==> config.mk <==
export PLATFORM = asap7
export DESIGN_NAME = capture_arbiter
export DESIGN_NICKNAME = d
export VERILOG_FILES = /design/src/rtl/capture_arbiter.sv
export SDC_FILE = /design/constraint.sdc
export NUM_CORES = 1
export LEC_CHECK = 0
export ABC_AREA = 0
export CORE_MARGIN = 2
export CORE_UTILIZATION = 55
export CORNER = BC
export DETAILED_ROUTE_END_ITERATION = 10
export DONT_BUFFER_PORTS = 1
export PLACE_DENSITY = 0.77
export SETUP_SLACK_MARGIN = 20.0
export SYNTH_ARGS = -nofsm -noshare
export SYNTH_HDL_FRONTEND = slang
export SYNTH_SLANG_ARGS = --single-unit
==> constraint.sdc <==
# times in ps, capacitances in fF
create_clock -name clkin_data -period 290 [get_ports clkin_data]
set_input_delay 29 -clock clkin_data [delete_from_list [all_inputs] [get_ports clkin_data]]
set_output_delay 29 -clock clkin_data [all_outputs]
set_load 2 [all_outputs]
==> src/rtl/capture_arbiter.sv <==
// Round-robin arbiter sharing one capture register among NREQ requesters,
// with a post-capture guard window and clear/set overrides on the held word.
module capture_arbiter #(
   parameter int NREQ     = 4,
   parameter int DW       = 21,
   parameter int BITSEL   = 7,
   parameter int HOLD_CYC = 3
) (
   input  logic               clkin_data,
   input  logic               rst,
   input  logic [NREQ-1:0]    req,
   input  logic [NREQ*DW-1:0] req_data,
   input  logic               clr_req,
   input  logic               set_req,
   output logic [NREQ-1:0]    grant,
   output logic [DW-1:0]      q,
   output logic               out_bit,
   output logic               any_set,
   output logic               busy,
   output logic               done
);
   localparam int PW = (NREQ > 1) ? $clog2(NREQ) : 1;

   typedef enum logic [1:0] {S_IDLE, S_GRANT, S_HOLD} state_t;

   state_t            r_state, w_state_nxt;
   logic [NREQ-1:0]   r_grant, w_grant_nxt;
   logic [DW-1:0]     r_q, w_q_nxt;
   logic [3:0]        r_cnt, w_cnt_nxt;
   logic [PW-1:0]     r_ptr, w_ptr_nxt;
   logic              r_done, w_done_nxt;

   logic [NREQ-1:0]   w_rot, w_rot_oh, w_win_oh;
   logic [PW-1:0]     w_gidx, w_ptr_adv;
   logic [DW-1:0]     w_sel;
   logic [NREQ-1:0][DW-1:0] w_or;
   logic [NREQ-1:0][PW-1:0] w_enc;

   // Rotate requests so r_ptr sits at bit 0, take the lowest set bit, rotate back.
   assign w_rot    = NREQ'({req, req} >> r_ptr);
   assign w_rot_oh = w_rot & (~w_rot + NREQ'(1));
   assign w_win_oh = NREQ'(((2*NREQ)'({w_rot_oh, w_rot_oh} << r_ptr)) >> NREQ);

   // The registered one-hot grant selects the word and encodes the winner index.
   for (genvar g = 0; g < NREQ; g++) begin : g_mux
      if (g == 0) begin : g_first
         assign w_or[g]  = r_grant[g] ? req_data[g*DW +: DW] : '0;
         assign w_enc[g] = '0;
      end else begin : g_rest
         assign w_or[g]  = w_or[g-1] | (r_grant[g] ? req_data[g*DW +: DW] : '0);
         assign w_enc[g] = w_enc[g-1] | (r_grant[g] ? PW'(g) : '0);
      end
   end

   assign w_sel     = w_or[NREQ-1];
   assign w_gidx    = w_enc[NREQ-1];
   assign w_ptr_adv = (w_gidx == PW'(NREQ-1)) ? '0 : w_gidx + PW'(1);

   always_comb begin
      w_state_nxt = r_state;
      w_grant_nxt = '0;
      w_q_nxt     = r_q;
      w_cnt_nxt   = r_cnt;
      w_ptr_nxt   = r_ptr;
      w_done_nxt  = 1'b0;
      if (clr_req || set_req) begin
         // Overrides abort any transaction; a pending capture is dropped.
         w_q_nxt     = clr_req ? '0 : '1;
         w_cnt_nxt   = '0;
         w_state_nxt = S_IDLE;
      end else begin
         case (r_state)
            S_IDLE: begin
               if (|req) begin
                  w_grant_nxt = w_win_oh;
                  w_state_nxt = S_GRANT;
               end
            end
            S_GRANT: begin
               w_q_nxt     = w_sel;
               w_cnt_nxt   = 4'(HOLD_CYC);
               w_ptr_nxt   = w_ptr_adv;
               w_state_nxt = S_HOLD;
            end
            S_HOLD: begin
               if (r_cnt == 4'd1) begin
                  w_done_nxt  = 1'b1;
                  w_cnt_nxt   = '0;
                  w_state_nxt = S_IDLE;
               end else begin
                  w_cnt_nxt = r_cnt - 4'd1;
               end
            end
            default: w_state_nxt = S_IDLE;
         endcase
      end
   end

   always_ff @(posedge clkin_data) begin
      if (rst) begin
         r_state <= S_IDLE;
         r_grant <= '0;
         r_q     <= '0;
         r_cnt   <= '0;
         r_ptr   <= '0;
         r_done  <= 1'b0;
      end else begin
         r_state <= w_state_nxt;
         r_grant <= w_grant_nxt;
         r_q     <= w_q_nxt;
         r_cnt   <= w_cnt_nxt;
         r_ptr   <= w_ptr_nxt;
         r_done  <= w_done_nxt;
      end
   end

   assign grant   = r_grant;
   assign q       = r_q;
   assign out_bit = r_q[BITSEL];
   assign any_set = |r_q;
   assign busy    = (r_state == S_GRANT) || (r_state == S_HOLD);
   assign done    = r_done;
endmodule

After elaboration in Yosys (flattened, before gate mapping)
Cells that the tools add are included.
{"block": "word_totals", "reg_bits": 34, "in_bits": 92, "out_inout_bits": 29}
{"block": "classes", "add_sub_neg": 3, "eq_ne": 6, "shifts": 2, "muxes": 17, "bitwise": 11, "n_reduce_logical": 12}
{"operator": "two-way mux 21 bit", "n": 7}
{"operator": "OR 21 bit", "n": 3}
{"operator": "OR reduction 21 bit", "n": 1}
{"operator": "two-way mux 2 bit", "n": 5}
{"operator": "case mux 4 bit (2 select lines)", "n": 1}
{"operator": "OR reduction 4 bit", "n": 2}
{"operator": "left shift 8 x 2 -> 8 bit", "n": 1}
{"operator": "right shift 8 x 2 -> 4 bit", "n": 1}
{"operator": "case mux 2 bit (3 select lines)", "n": 1}
{"operator": "adder 4 x 1 -> 4 bit (second input constant)", "n": 1}
{"operator": "bitwise AND 4 bit", "n": 1}
{"operator": "equality test 2 bit (second input constant)", "n": 2}
{"operator": "equality test 4 x 1 -> 1 bit (second input constant)", "n": 1}
{"operator": "two-way mux 4 bit", "n": 1}
{"operator": "inequality test 2 bit (second input constant)", "n": 2}
{"operator": "NOT 1 bit", "n": 4}
{"operator": "NOT 4 bit", "n": 1}
{"operator": "AND reduction 2 bit", "n": 2}
{"operator": "nonzero test 2 bit", "n": 2}
{"operator": "subtractor 4 x 1 -> 4 bit (second input constant)", "n": 1}
{"operator": "OR reduction 3 bit", "n": 1}
{"operator": "adder 2 x 1 -> 2 bit (second input constant)", "n": 1}
{"operator": "equality test 2 x 1 -> 1 bit (second input constant)", "n": 1}
{"operator": "logical NOT 2 bit", "n": 1}
{"operator": "5 further kinds", "n": 7}

Logic depth before layout (Yosys ltp)
Gate-level depths: netlist of the first run.
{"block": "logic_depth", "word_depth": 6, "mapped_depth": 7, "ltp_nobuf": 5}

Worst setup path after synthesis of the first run
No wires, ideal clock.
{"block": "synth_path", "kind": "register -> register", "start": "register r_state[0]", "end": "register r_q[0], in the netlist q[0]", "setup_time_ps": 15.0, "arrival_time_ps": 146.1, "path_slack_ps": 128.8, "stages_incl_launch_ff": 7, "n_path_buf": 2, "period_less_slack_ps": 161.2, "path_cell_list": "DFFHQNx1 -> INVx1 -> AO21x1 -> BUFx3 -> BUFx3 -> OAI22x1 -> AND2x2"}
{"block": "synth_via", "elab_chain_len": 2}
{"element": "start: declaration", "line_no": "26", "source": "state_t r_state, w_state_nxt;"}
{"element": "start signal: assignment", "line_no": "108", "source": "r_state <= w_state_nxt;"}
{"element": "equality test 2 x 1 -> 1 bit", "line_no": "72", "source": "case (r_state)"}
{"element": "nonzero test 2 bit (no source line)"}
{"element": "end signal: assignment", "line_no": "110", "source": "r_q <= w_q_nxt;"}
{"element": "end: declaration", "line_no": "28", "source": "logic [DW-1:0] r_q, w_q_nxt;"}
Every way passes these cells.
A chain may end at the register's enable or synchronous reset.

Worst setup path in the final report of the first run
{"block": "layout_path", "start": "register r_state[0]", "end": "register r_q[20], in the netlist q[20]"}
The elaborated chain is that of the path after synthesis.

==> results of run 1 <==
[stage by stage]
step / power, W / hold slack (ps)
global route: 0.000381 / 5.95
global placement: 0.000260 / 49.7
CTS: 0.000374 / 6.48
finish: 0.000373 / 6.19
floorplan: 0.000260 / 42.2
detailed placement: 0.000260 / 49.8
[state kept, by name (all words and copies together), names as in the netlist]
name,flops
q,21
r_ptr,2
r_state,2
grant,4
r_cnt,4
done,1
[cell usage in the layout, fill, tap and decap left out, types with 3 or more instances in the layout]
master and count:
DFFHQNx1 34, OA21x2 6, AO222x2 21, AND2x2 26, AOI211x1 22, OAI22x1 21, OA211x2 7, XOR2x2 3
NOR2x1 7, AND3x1 8, AND4x1 7, INVx1 43, OR3x1 3, AO21x1 8, AO32x1 3, BUFx2 6
[final cells by class]
type,count,area (µm²),area share
clock buffers,8,0.787,0.0234
inverters,43,1.88,0.0558
multi-input cells,152,19.3,0.573
flip-flops and latches,34,9.91,0.294
well taps,56,1.63,0.0484
repair buffers,2,0.175,0.00519
[power by group through the flow]
stage	registers, W	clock network (W)	logic, W
after detailed placement	0.000198	0	0.0000618
after CTS	0.000191	0.000121	0.0000621
final	0.000191	0.000120	0.0000617
after floorplan	0.000196	0	0.0000640
after global routing	0.000192	0.000125	0.0000647
after global placement	0.000198	0	0.0000614
[final timing paths]
kind | from | to | slack (ps) | cells past startpoint
hold / removal | set_req | q[16]$_SDFFE_PP0P_ | 6 | 3
setup / recovery | r_state[0]$_SDFFE_PP0P_ | q[20]$_SDFFE_PP0P_ | 74 | 5
hold reg to reg | q[9]$_SDFFE_PP0P_ | q[9]$_SDFFE_PP0P_ | 51 | 2
setup reg to reg | r_state[0]$_SDFFE_PP0P_ | q[20]$_SDFFE_PP0P_ | 74 | 5
[worst reg2reg max path: stages (launching register included)]
cell	delay [ps]
DFFHQNx1	68
INVx1	29
AO21x1	29
BUFx3	35
OAI22x1	31
AND2x2	18
[logic make-up after synthesis]
group                     after synthesis  synth area share
DFF                                    34             0.300
buffers and inverters                  65             0.114
AOI/OAI and AO/OA                      90             0.405
xor gates and xnor gates                3            0.0146
and+or+nand+nor                        59             0.166
[layer usage]
layer | part of all wire | global-route usage | routed length (µm) | vias up
M2 | 0.31 | 0.135 | 268 | 1289
M6 | 0 | 0 | 0 | 0
M7 | 0 | 0 | 0 | -
M1 | - | - | - | 911
M3 | 0.41 | 0.129 | 358 | 222
M4 | 0.17 | 0.0540 | 146 | 79
M5 | 0.11 | 0.0490 | 100 | 0
==> flow_metrics.env, run 1 <==
export IMPL_peakVddDrop_mv=2.58
export IMPL_die_h_um=11.7
export IMPL_combPwrFrac=0.165
export IMPL_yosysSeqAreaShare=0.300
export IMPL_final_nets=330
export IMPL_cts_resized=0
export IMPL_clock_sinks=34
export IMPL_path_max_fanout=21
export IMPL_synth_area_top_cells="DFFHQNx1 (30%), AOI211x1 (12%), AO222x2 (11%)"
export IMPL_die_w_um=11.7
export IMPL_wl_per_cell_um=2.96
export IMPL_outcome="completed"
export IMPL_grt_max_degree=24
export IMPL_fin_util=0.581
export IMPL_cts_setup_buffers=0
export IMPL_syn_avg_cell_area_um2=0.131
export IMPL_place_ws_ps=79.8
export IMPL_max_cap_violations=0
export IMPL_htreeDepth=2
export IMPL_endpoint_kind="flop"
export IMPL_io_pins=121
export IMPL_clkPwrFrac=0.322
export IMPL_hold_viol_final=0
export IMPL_path_clk_slew_ps=24
export IMPL_tightest_slew_ps=137
export IMPL_slew_headroom=0.572
export IMPL_ys_types=27
export IMPL_dr_pass1_iters=4
export IMPL_dp_cells=287
export IMPL_p_int_w=0.000271
export IMPL_critPathLaunchType="flop"
export IMPL_async_flop_share=0
export IMPL_critPathKind="flop to flop"
export IMPL_grt_overflow_total=0
export IMPL_via_per_inst=8.48
export IMPL_fill_cells=322
export IMPL_ys_ff_latch=34
export IMPL_drive_above_1_share=0.318
export IMPL_yosys_area_top_type="DFFHQNx1"
export IMPL_first_global_vias=2346
export IMPL_grt_pass1_wl_mm=1.27
export IMPL_power_density_mw_per_mm2=11100
export IMPL_netlist_area_um2=33.0
export IMPL_syn_to_final_growth_pct=2.16
export IMPL_initial_core_util=0.569
export IMPL_cts_tree="built"
export IMPL_diodes=0
export IMPL_worst_path_max_delay_cell="DFFHQNx1"
export IMPL_p_leak_nw=18.9
export IMPL_worstPathRequired_ps=322
export IMPL_cts_buffers=5
export IMPL_dieArea_um2=138
export IMPL_hold_path_class="input pin to flop"
export IMPL_remaining_drc_errors=0
export IMPL_rsz0062_at_grt="false"
export IMPL_tns_ps=0
export IMPL_fp_coreArea_um2=58.0
export IMPL_port_buffer_count=0
export IMPL_fin_cells=295
export IMPL_slew_violations=0
export IMPL_yosys_warnings=1
export IMPL_final_cell_area_um2=33.7
export IMPL_root_buffer="BUFx2"
export IMPL_worstPathCellList="INVx1 > AO21x1 > BUFx3 > OAI22x1 > AND2x2"
export IMPL_synth_most_common_cell="INVx1"
export IMPL_via_count=2501
export IMPL_power_switching_w=0.000102
export IMPL_clock_skew_final_ps=3.65
export IMPL_cp_num_buf_inv=2
export IMPL_synth_common_cells="INVx1 (43), DFFHQNx1 (34), AND2x2 (26)"
export IMPL_fin_crit_ps=216
export IMPL_drtIter0Drc=97
export IMPL_syn_nets=343
export IMPL_clk_latency_ps=38
export IMPL_finalCritPeriodShare=0.745
export IMPL_hpwl_um=690
export IMPL_gr_usage_all_layers=0.0735
export IMPL_p_seq_frac=0.513
export IMPL_ys_flop_type="DFFHQNx1"
export IMPL_slowest_delay_ps=68
export IMPL_setup_viol=0
export IMPL_clockBufferDepth=2
export IMPL_cp_arrival_ps=248
export IMPL_synth_cells=251
export IMPL_ant_nets=0
export IMPL_ctsHoldBuffers=0
export IMPL_switching_share=0.272
export IMPL_gp_congestion=0.575
export IMPL_rows=28
export IMPL_finalWirelength_um=873
export IMPL_setup_ws_ps=74.0
export IMPL_cp_top_family="flip-flops"
export IMPL_dpl_cell_area_um2=32.9
export IMPL_synth_top_area_frac=0.300
export IMPL_fmax_mhz=4630
(Power assumes the default switching activity.)
==> run 2, diff against run 1 <==
- ABC_AREA: 0 -> 1
- PLACE_DENSITY: 0.77 -> 0.8
- clock period: 290 -> 176 ps (I/O delays scaled with it)
==> flow_metrics.env, run 2 <==
export IMPL_slew_violations=0
export IMPL_finalWirelength_um=985
export IMPL_dpl_cell_area_um2=37.7
export IMPL_p_leak_nw=29.3
export IMPL_synth_simple_area_share=0.307
export IMPL_final_cell_area_um2=40.9
export IMPL_via_count=2904
export IMPL_wl_per_cell_um=2.48
export IMPL_grt_pass1_wl_mm=1.44
export IMPL_power_density_mw_per_mm2=18000
export IMPL_timing_hold_ws_ps=3.50
export IMPL_synth_area_top_cells="DFFHQNx1 (27%), AND2x2 (9.6%), AO21x1 (9.6%)"
export IMPL_dr_pass1_iters=4
export IMPL_port_buffer_count=0
export IMPL_die_h_um=12.1
export IMPL_htreeDepth=2
export IMPL_syn_nets=421
export IMPL_dieArea_um2=147
export IMPL_max_cap_violations=0
export IMPL_grt_max_degree=24
export IMPL_clock_skew_final_ps=3.41
export IMPL_critPathKind="flop to flop"
export IMPL_ys_ff_latch=34
export IMPL_io_pins=121
export IMPL_r2r_cells=8
export IMPL_setup_viol=0
export IMPL_hold_path_class="input pin to flop"
export IMPL_yosys_area_top_type="DFFHQNx1"
export IMPL_clock_sinks=34
export IMPL_fp_coreArea_um2=63.0
export IMPL_yosys_warnings=1
export IMPL_syn_to_final_growth_pct=12.7
export IMPL_finalCritPeriodShare=0.998
export IMPL_ant_nets=0
export IMPL_hpwl_um=800
export IMPL_outcome="completed"
export IMPL_cp_arrival_ps=206
export IMPL_async_flop_share=0
export IMPL_drive_above_1_share=0.372
export IMPL_initial_core_util=0.576
export IMPL_total_power_w=0.000737
export IMPL_synth_compound_area_frac=0.316
export IMPL_rows=29
export IMPL_remaining_drc_errors=0
export IMPL_drtIter0Drc=112
export IMPL_first_global_vias=2725
export IMPL_cts_buffers=5
export IMPL_root_buffer="BUFx2"
export IMPL_syn_avg_cell_area_um2=0.110
export IMPL_grt_overflow_total=0
export IMPL_largest_register_ffs=21
export IMPL_via_per_inst=7.31
export IMPL_synth_common_cells="AND2x2 (40), AO21x1 (40), INVx1 (39)"
export IMPL_final_common_cell="AO21x1"
export IMPL_hold_viol_final=0
export IMPL_ys_types=24
export IMPL_place_ws_ps=-1.95
export IMPL_tightest_slew_ps=51.2
export IMPL_diodes=0
export IMPL_synth_comb_area_leader="compound AO/OA/AOI/OAI gates"
export IMPL_layout_common_cells="AO21x1 (40), INVx1 (36), OA21x2 (34)"
export IMPL_die_w_um=12.1
export IMPL_fmax_mhz=5690
export IMPL_clk_latency_ps=38
export IMPL_peakVddDrop_mv=4.94
export IMPL_final_nets=430
export IMPL_fin_crit_ps=176
export IMPL_synth_xor_xnor_area_share=0
export IMPL_path_max_fanout=5
export IMPL_ys_flop_type="DFFHQNx1"
export IMPL_synth_top_area_frac=0.273
export IMPL_yosysSeqAreaShare=0.273
export IMPL_synth_cells=329
export IMPL_netlist_area_um2=36.3
export IMPL_clockBufferDepth=2
export IMPL_critPathLaunchType="flop"
export IMPL_cts_tree="built"
export IMPL_fin_util=0.649
export IMPL_gr_usage_all_layers=0.0764
export IMPL_slew_headroom=0.840
export IMPL_synthAdderAreaFrac=0
export IMPL_gp_congestion=0.569
export IMPL_setup_ws_ps=0.369
export IMPL_rsz0062_at_grt="true"
export IMPL_path_clk_slew_ps=26
export IMPL_worstPathRequired_ps=206
export IMPL_min_path_cells=4
export IMPL_endpoint_kind="flop"
==> run 2: cell types whose count changed in the layout (fill, tap and decap cells not counted), sizes merged, moves of 5 or more <==
cell,previous run,this run
NOR2,7,12
AO222,21,0
OAI21,0,8
NAND2,2,21
BUF,10,32
AOI211,22,0
AOI21,0,14
OR4,2,10
AND3,8,26
OAI22,21,0
AND2,26,40
OA21,6,34
AO22,0,12
AO21,8,40
==> run 2: what timing repair did <==
item / in CTS / in global routing
endpoints found under the setup margin: 27 / 27
hold buffers: 2 / 0
cloned: 3 / 2
endpoints found under the hold margin: 3 / 0
setup buffers: 3 / 0
resized for setup: 5 / 23
pin swaps: 6 / 5
==> run 2: per-layer routing <==
| layer | global-route usage | up-vias | routed length, µm | part of all wire |
|---|---|---|---|---|
| M1 | - | 1127 | - | - |
| M2 | 0.143 | 1440 | 313 | 0.32 |
| M3 | 0.120 | 260 | 367 | 0.37 |
| M4 | 0.0646 | 77 | 173 | 0.18 |
| M5 | 0.0562 | 0 | 130 | 0.13 |
| M6 | 0 | 0 | 0 | 0 |
| M7 | 0 | - | 0 | 0 |
==> run 2: path summary, 6_finish.rpt <==
path	slack, ps	from	endpoint
min reg2reg	51	r_cnt[3]$_SDFFE_PP0P_	r_cnt[3]$_SDFFE_PP0P_
min	4	rst	r_ptr[1]$_SDFFE_PP0P_
max reg2reg	0.4	r_ptr[0]$_SDFFE_PP0P_	grant[0]$_SDFF_PP0_
max	0.4	r_ptr[0]$_SDFFE_PP0P_	grant[0]$_SDFF_PP0_
==> run 2: cell families after synthesis <==
logic type / count (synthesis)
flip-flops: 34
buffers and inverters: 65
AO/OA/AOI/OAI: 111
AND/OR/NAND/NOR: 119
==> run 2: power breakdown <==
group / internal [W] / total (W) / leakage (nW) / switching, W
Combinational: 0.0000765 / 0.000155 / 22.7 / 0.0000787
Clock: 0.000165 / 0.000271 / 0.989 / 0.000106
Sequential: 0.000303 / 0.000310 / 5.61 / 0.00000691
==> run 2: per-stage QoR <==
stage	cells	TNS, ps
detailed placement	379	-4.27
global placement	379	0
finish	397	0
global route	397	-12.7
floorplan	329	0
CTS	395	0
==> run 2: final cells by class <==
| class | count | area, µm² |
|---|---|---|
| flip-flops and latches | 34 | 9.93 |
| clock buffers | 8 | 1.15 |
| inverters | 43 | 2.03 |
| fillers | 319 | 22.1 |
| well taps | 58 | 1.69 |
| repair buffers | 24 | 2.60 |
| multi-input cells | 230 | 23.5 |
==> run 2: critical path, cell delays in order (launching register included) <==
cell	delay (ps)
DFFHQNx2	55
BUFx6f	20
NAND2x1	13
AOI21x1	12
NOR2x1	14
NAND2x1	13
OAI21x1	17
AOI21x1	12
NOR2x2	8
==> run 3, diff against run 2 <==
- PLACE_DENSITY: 0.8 -> 0.79
==> flow_metrics.env, run 3 (synthesis gave the netlist of run 2 again) <==
export IMPL_fmax_mhz=5890
export IMPL_gr_usage_all_layers=0.0762
export IMPL_endpoint_kind="flop"
export IMPL_cp_arrival_ps=200
export IMPL_worstPathRequired_ps=207
export IMPL_grt_pass1_wl_mm=1.44
export IMPL_min_from="rst"
export IMPL_finalWirelength_um=976
export IMPL_min_path_cells=4
export IMPL_syn_to_final_growth_pct=12.5
export IMPL_clock_skew_final_ps=2.75
export IMPL_critPathLaunchType="flop"
export IMPL_r2r_end="grant[2]$_SDFF_PP0_"
export IMPL_clock_sinks=34
export IMPL_rrSetupSlack_ps=6
export IMPL_first_global_vias=2728
export IMPL_rsz0062_at_grt="true"
export IMPL_dp_cells=379
export IMPL_slowest_delay_ps=42
export IMPL_worstPathCellList="BUFx6f > BUFx6f > NOR2x2 > OAI21x1 > NAND2x1 > INVx1 > NAND2x1 > OAI21x1 > AOI21x1 > NOR2x2"
export IMPL_clk_latency_ps=38
export IMPL_power_density_mw_per_mm2=16300
export IMPL_hpwl_um=784
export IMPL_die_w_um=12.1
export IMPL_r2r_start="r_ptr[0]$_SDFFE_PP0P_"
export IMPL_final_nets=431
export IMPL_peakVddDrop_mv=4.37
export IMPL_path_max_fanout=7
export IMPL_outcome="completed"
export IMPL_via_count=2938
export IMPL_hold_viol_final=0
export IMPL_max_cap_violations=0
export IMPL_ant_nets=0
export IMPL_drtIter0Drc=133
export IMPL_regArea_um2=9.91
export IMPL_critPathKind="flop to flop"
export IMPL_p_leak_nw=29.2
export IMPL_layout_common_cells="AO21x1 (40), INVx1 (36), OA21x2 (34), DFFHQNx1 (34), AND2x2 (29)"
export IMPL_path_clk_slew_ps=23
export IMPL_fin_cells=398
export IMPL_dieArea_um2=147
export IMPL_rows=29
export IMPL_remaining_drc_errors=0
export IMPL_cp_num_buf_inv=3
export IMPL_grt_max_degree=24
export IMPL_timing_hold_ws_ps=4.14
export IMPL_total_power_w=0.000667
export IMPL_fill_cells=338
export IMPL_fin_crit_ps=170
export IMPL_final_common_cell="AO21x1"
export IMPL_die_h_um=12.1
export IMPL_initial_core_util=0.576
export IMPL_holdPathEnd="r_ptr[1]$_SDFFE_PP0P_"
export IMPL_setup_viol=0
export IMPL_r2r_cells=10
export IMPL_gp_congestion=0.588
export IMPL_finalCritPeriodShare=0.965
export IMPL_drive_above_1_share=0.382
export IMPL_cts_buffers=5
export IMPL_fp_coreArea_um2=63.0
export IMPL_crit_start="r_ptr[0]$_SDFFE_PP0P_"
export IMPL_wl_per_cell_um=2.45
export IMPL_slew_headroom=0.847
export IMPL_htreeDepth=2
export IMPL_cp_top_family="buffers and inverters"
export IMPL_via_per_inst=7.38
export IMPL_root_buffer="BUFx2"
export IMPL_dr_pass1_iters=4
export IMPL_io_pins=121
export IMPL_worst_path_max_delay_cell="DFFHQNx1"
export IMPL_tightest_slew_ps=48.9
export IMPL_largest_register_ffs=21
export IMPL_diodes=0
export IMPL_slew_violations=0
export IMPL_grt_overflow_total=0
export IMPL_clockBufferDepth=2
export IMPL_port_buffer_count=0
export IMPL_cts_tree="built"
export IMPL_hold_path_class="input pin to flop"
export IMPL_multi_input_area_um2=23.6
[run 3: changes by cell type in the layout (fill, tap and decap cells not counted), sizes merged]
cell	before	now
BUF	32	33
[run 3: worst register-to-register path, stage delays in order, from the launching register on]
cell and delay [ps]:
DFFHQNx1 42, BUFx6f 19, BUFx6f 15, NOR2x2 7, OAI21x1 9, NAND2x1 11, INVx1 9, NAND2x1 11
OAI21x1 16, AOI21x1 15, NOR2x2 9
[run 3: stage by stage]
step                setup TNS, ps  setup slack [ps]  instance area (µm²)   util
floorplan                       0              5.87                 36.3      -
global placement                0              3.99                 37.7  0.598
detailed placement         -0.603            -0.601                 37.7  0.598
CTS                             0              6.45                 39.2  0.622
global route                    0            0.0184                 40.8  0.648
finish                          0              6.14                 40.8  0.648
[run 3: repair_timing]
action | CTS | global route
hold buffers | 2 | 1
hold endpoints to repair | 1 | 2
gates cloned | 2 | 3
resized for setup | 5 | 28
endpoints found under the setup margin | 24 | 28
pin swaps | 12 | 18
setup buffers | 3 | 0
[run 3: worst max path at each step]
stage                                     end  cells past startpoint
after global routing      grant[3]$_SDFF_PP0_                      9
after detailed placement  grant[3]$_SDFF_PP0_                      9
after CTS                 grant[1]$_SDFF_PP0_                      9
final                     grant[2]$_SDFF_PP0_                     10
after global placement    grant[1]$_SDFF_PP0_                      9
after floorplan           grant[0]$_SDFF_PP0_                     10
[run 3: final cells by class]
cell class | instances | share of cell area
Multi-Input combinational cell | 230 | 0.579
Sequential cell | 34 | 0.243
Timing Repair Buffer | 25 | 0.0679
Inverter | 43 | 0.0500
Tap cell | 58 | 0.0414
Clock buffer | 8 | 0.0193
[run 3: power breakdown]
part           internal (W)  switching (W)
sequential         0.000303     0.00000676
combinational     0.0000781      0.0000802
clock             0.0000973       0.000101
total              0.000479       0.000188
[run 3: layer usage]
layer	wire [µm]	vias to the layer above	part of all wire	track usage
M3	372	275	0.38	0.123
M4	173	67	0.18	0.0627
M6	0	0	0	0
M7	0	-	0	0
M5	99	0	0.10	0.0414
M1	-	1129	-	-
M2	332	1467	0.34	0.153
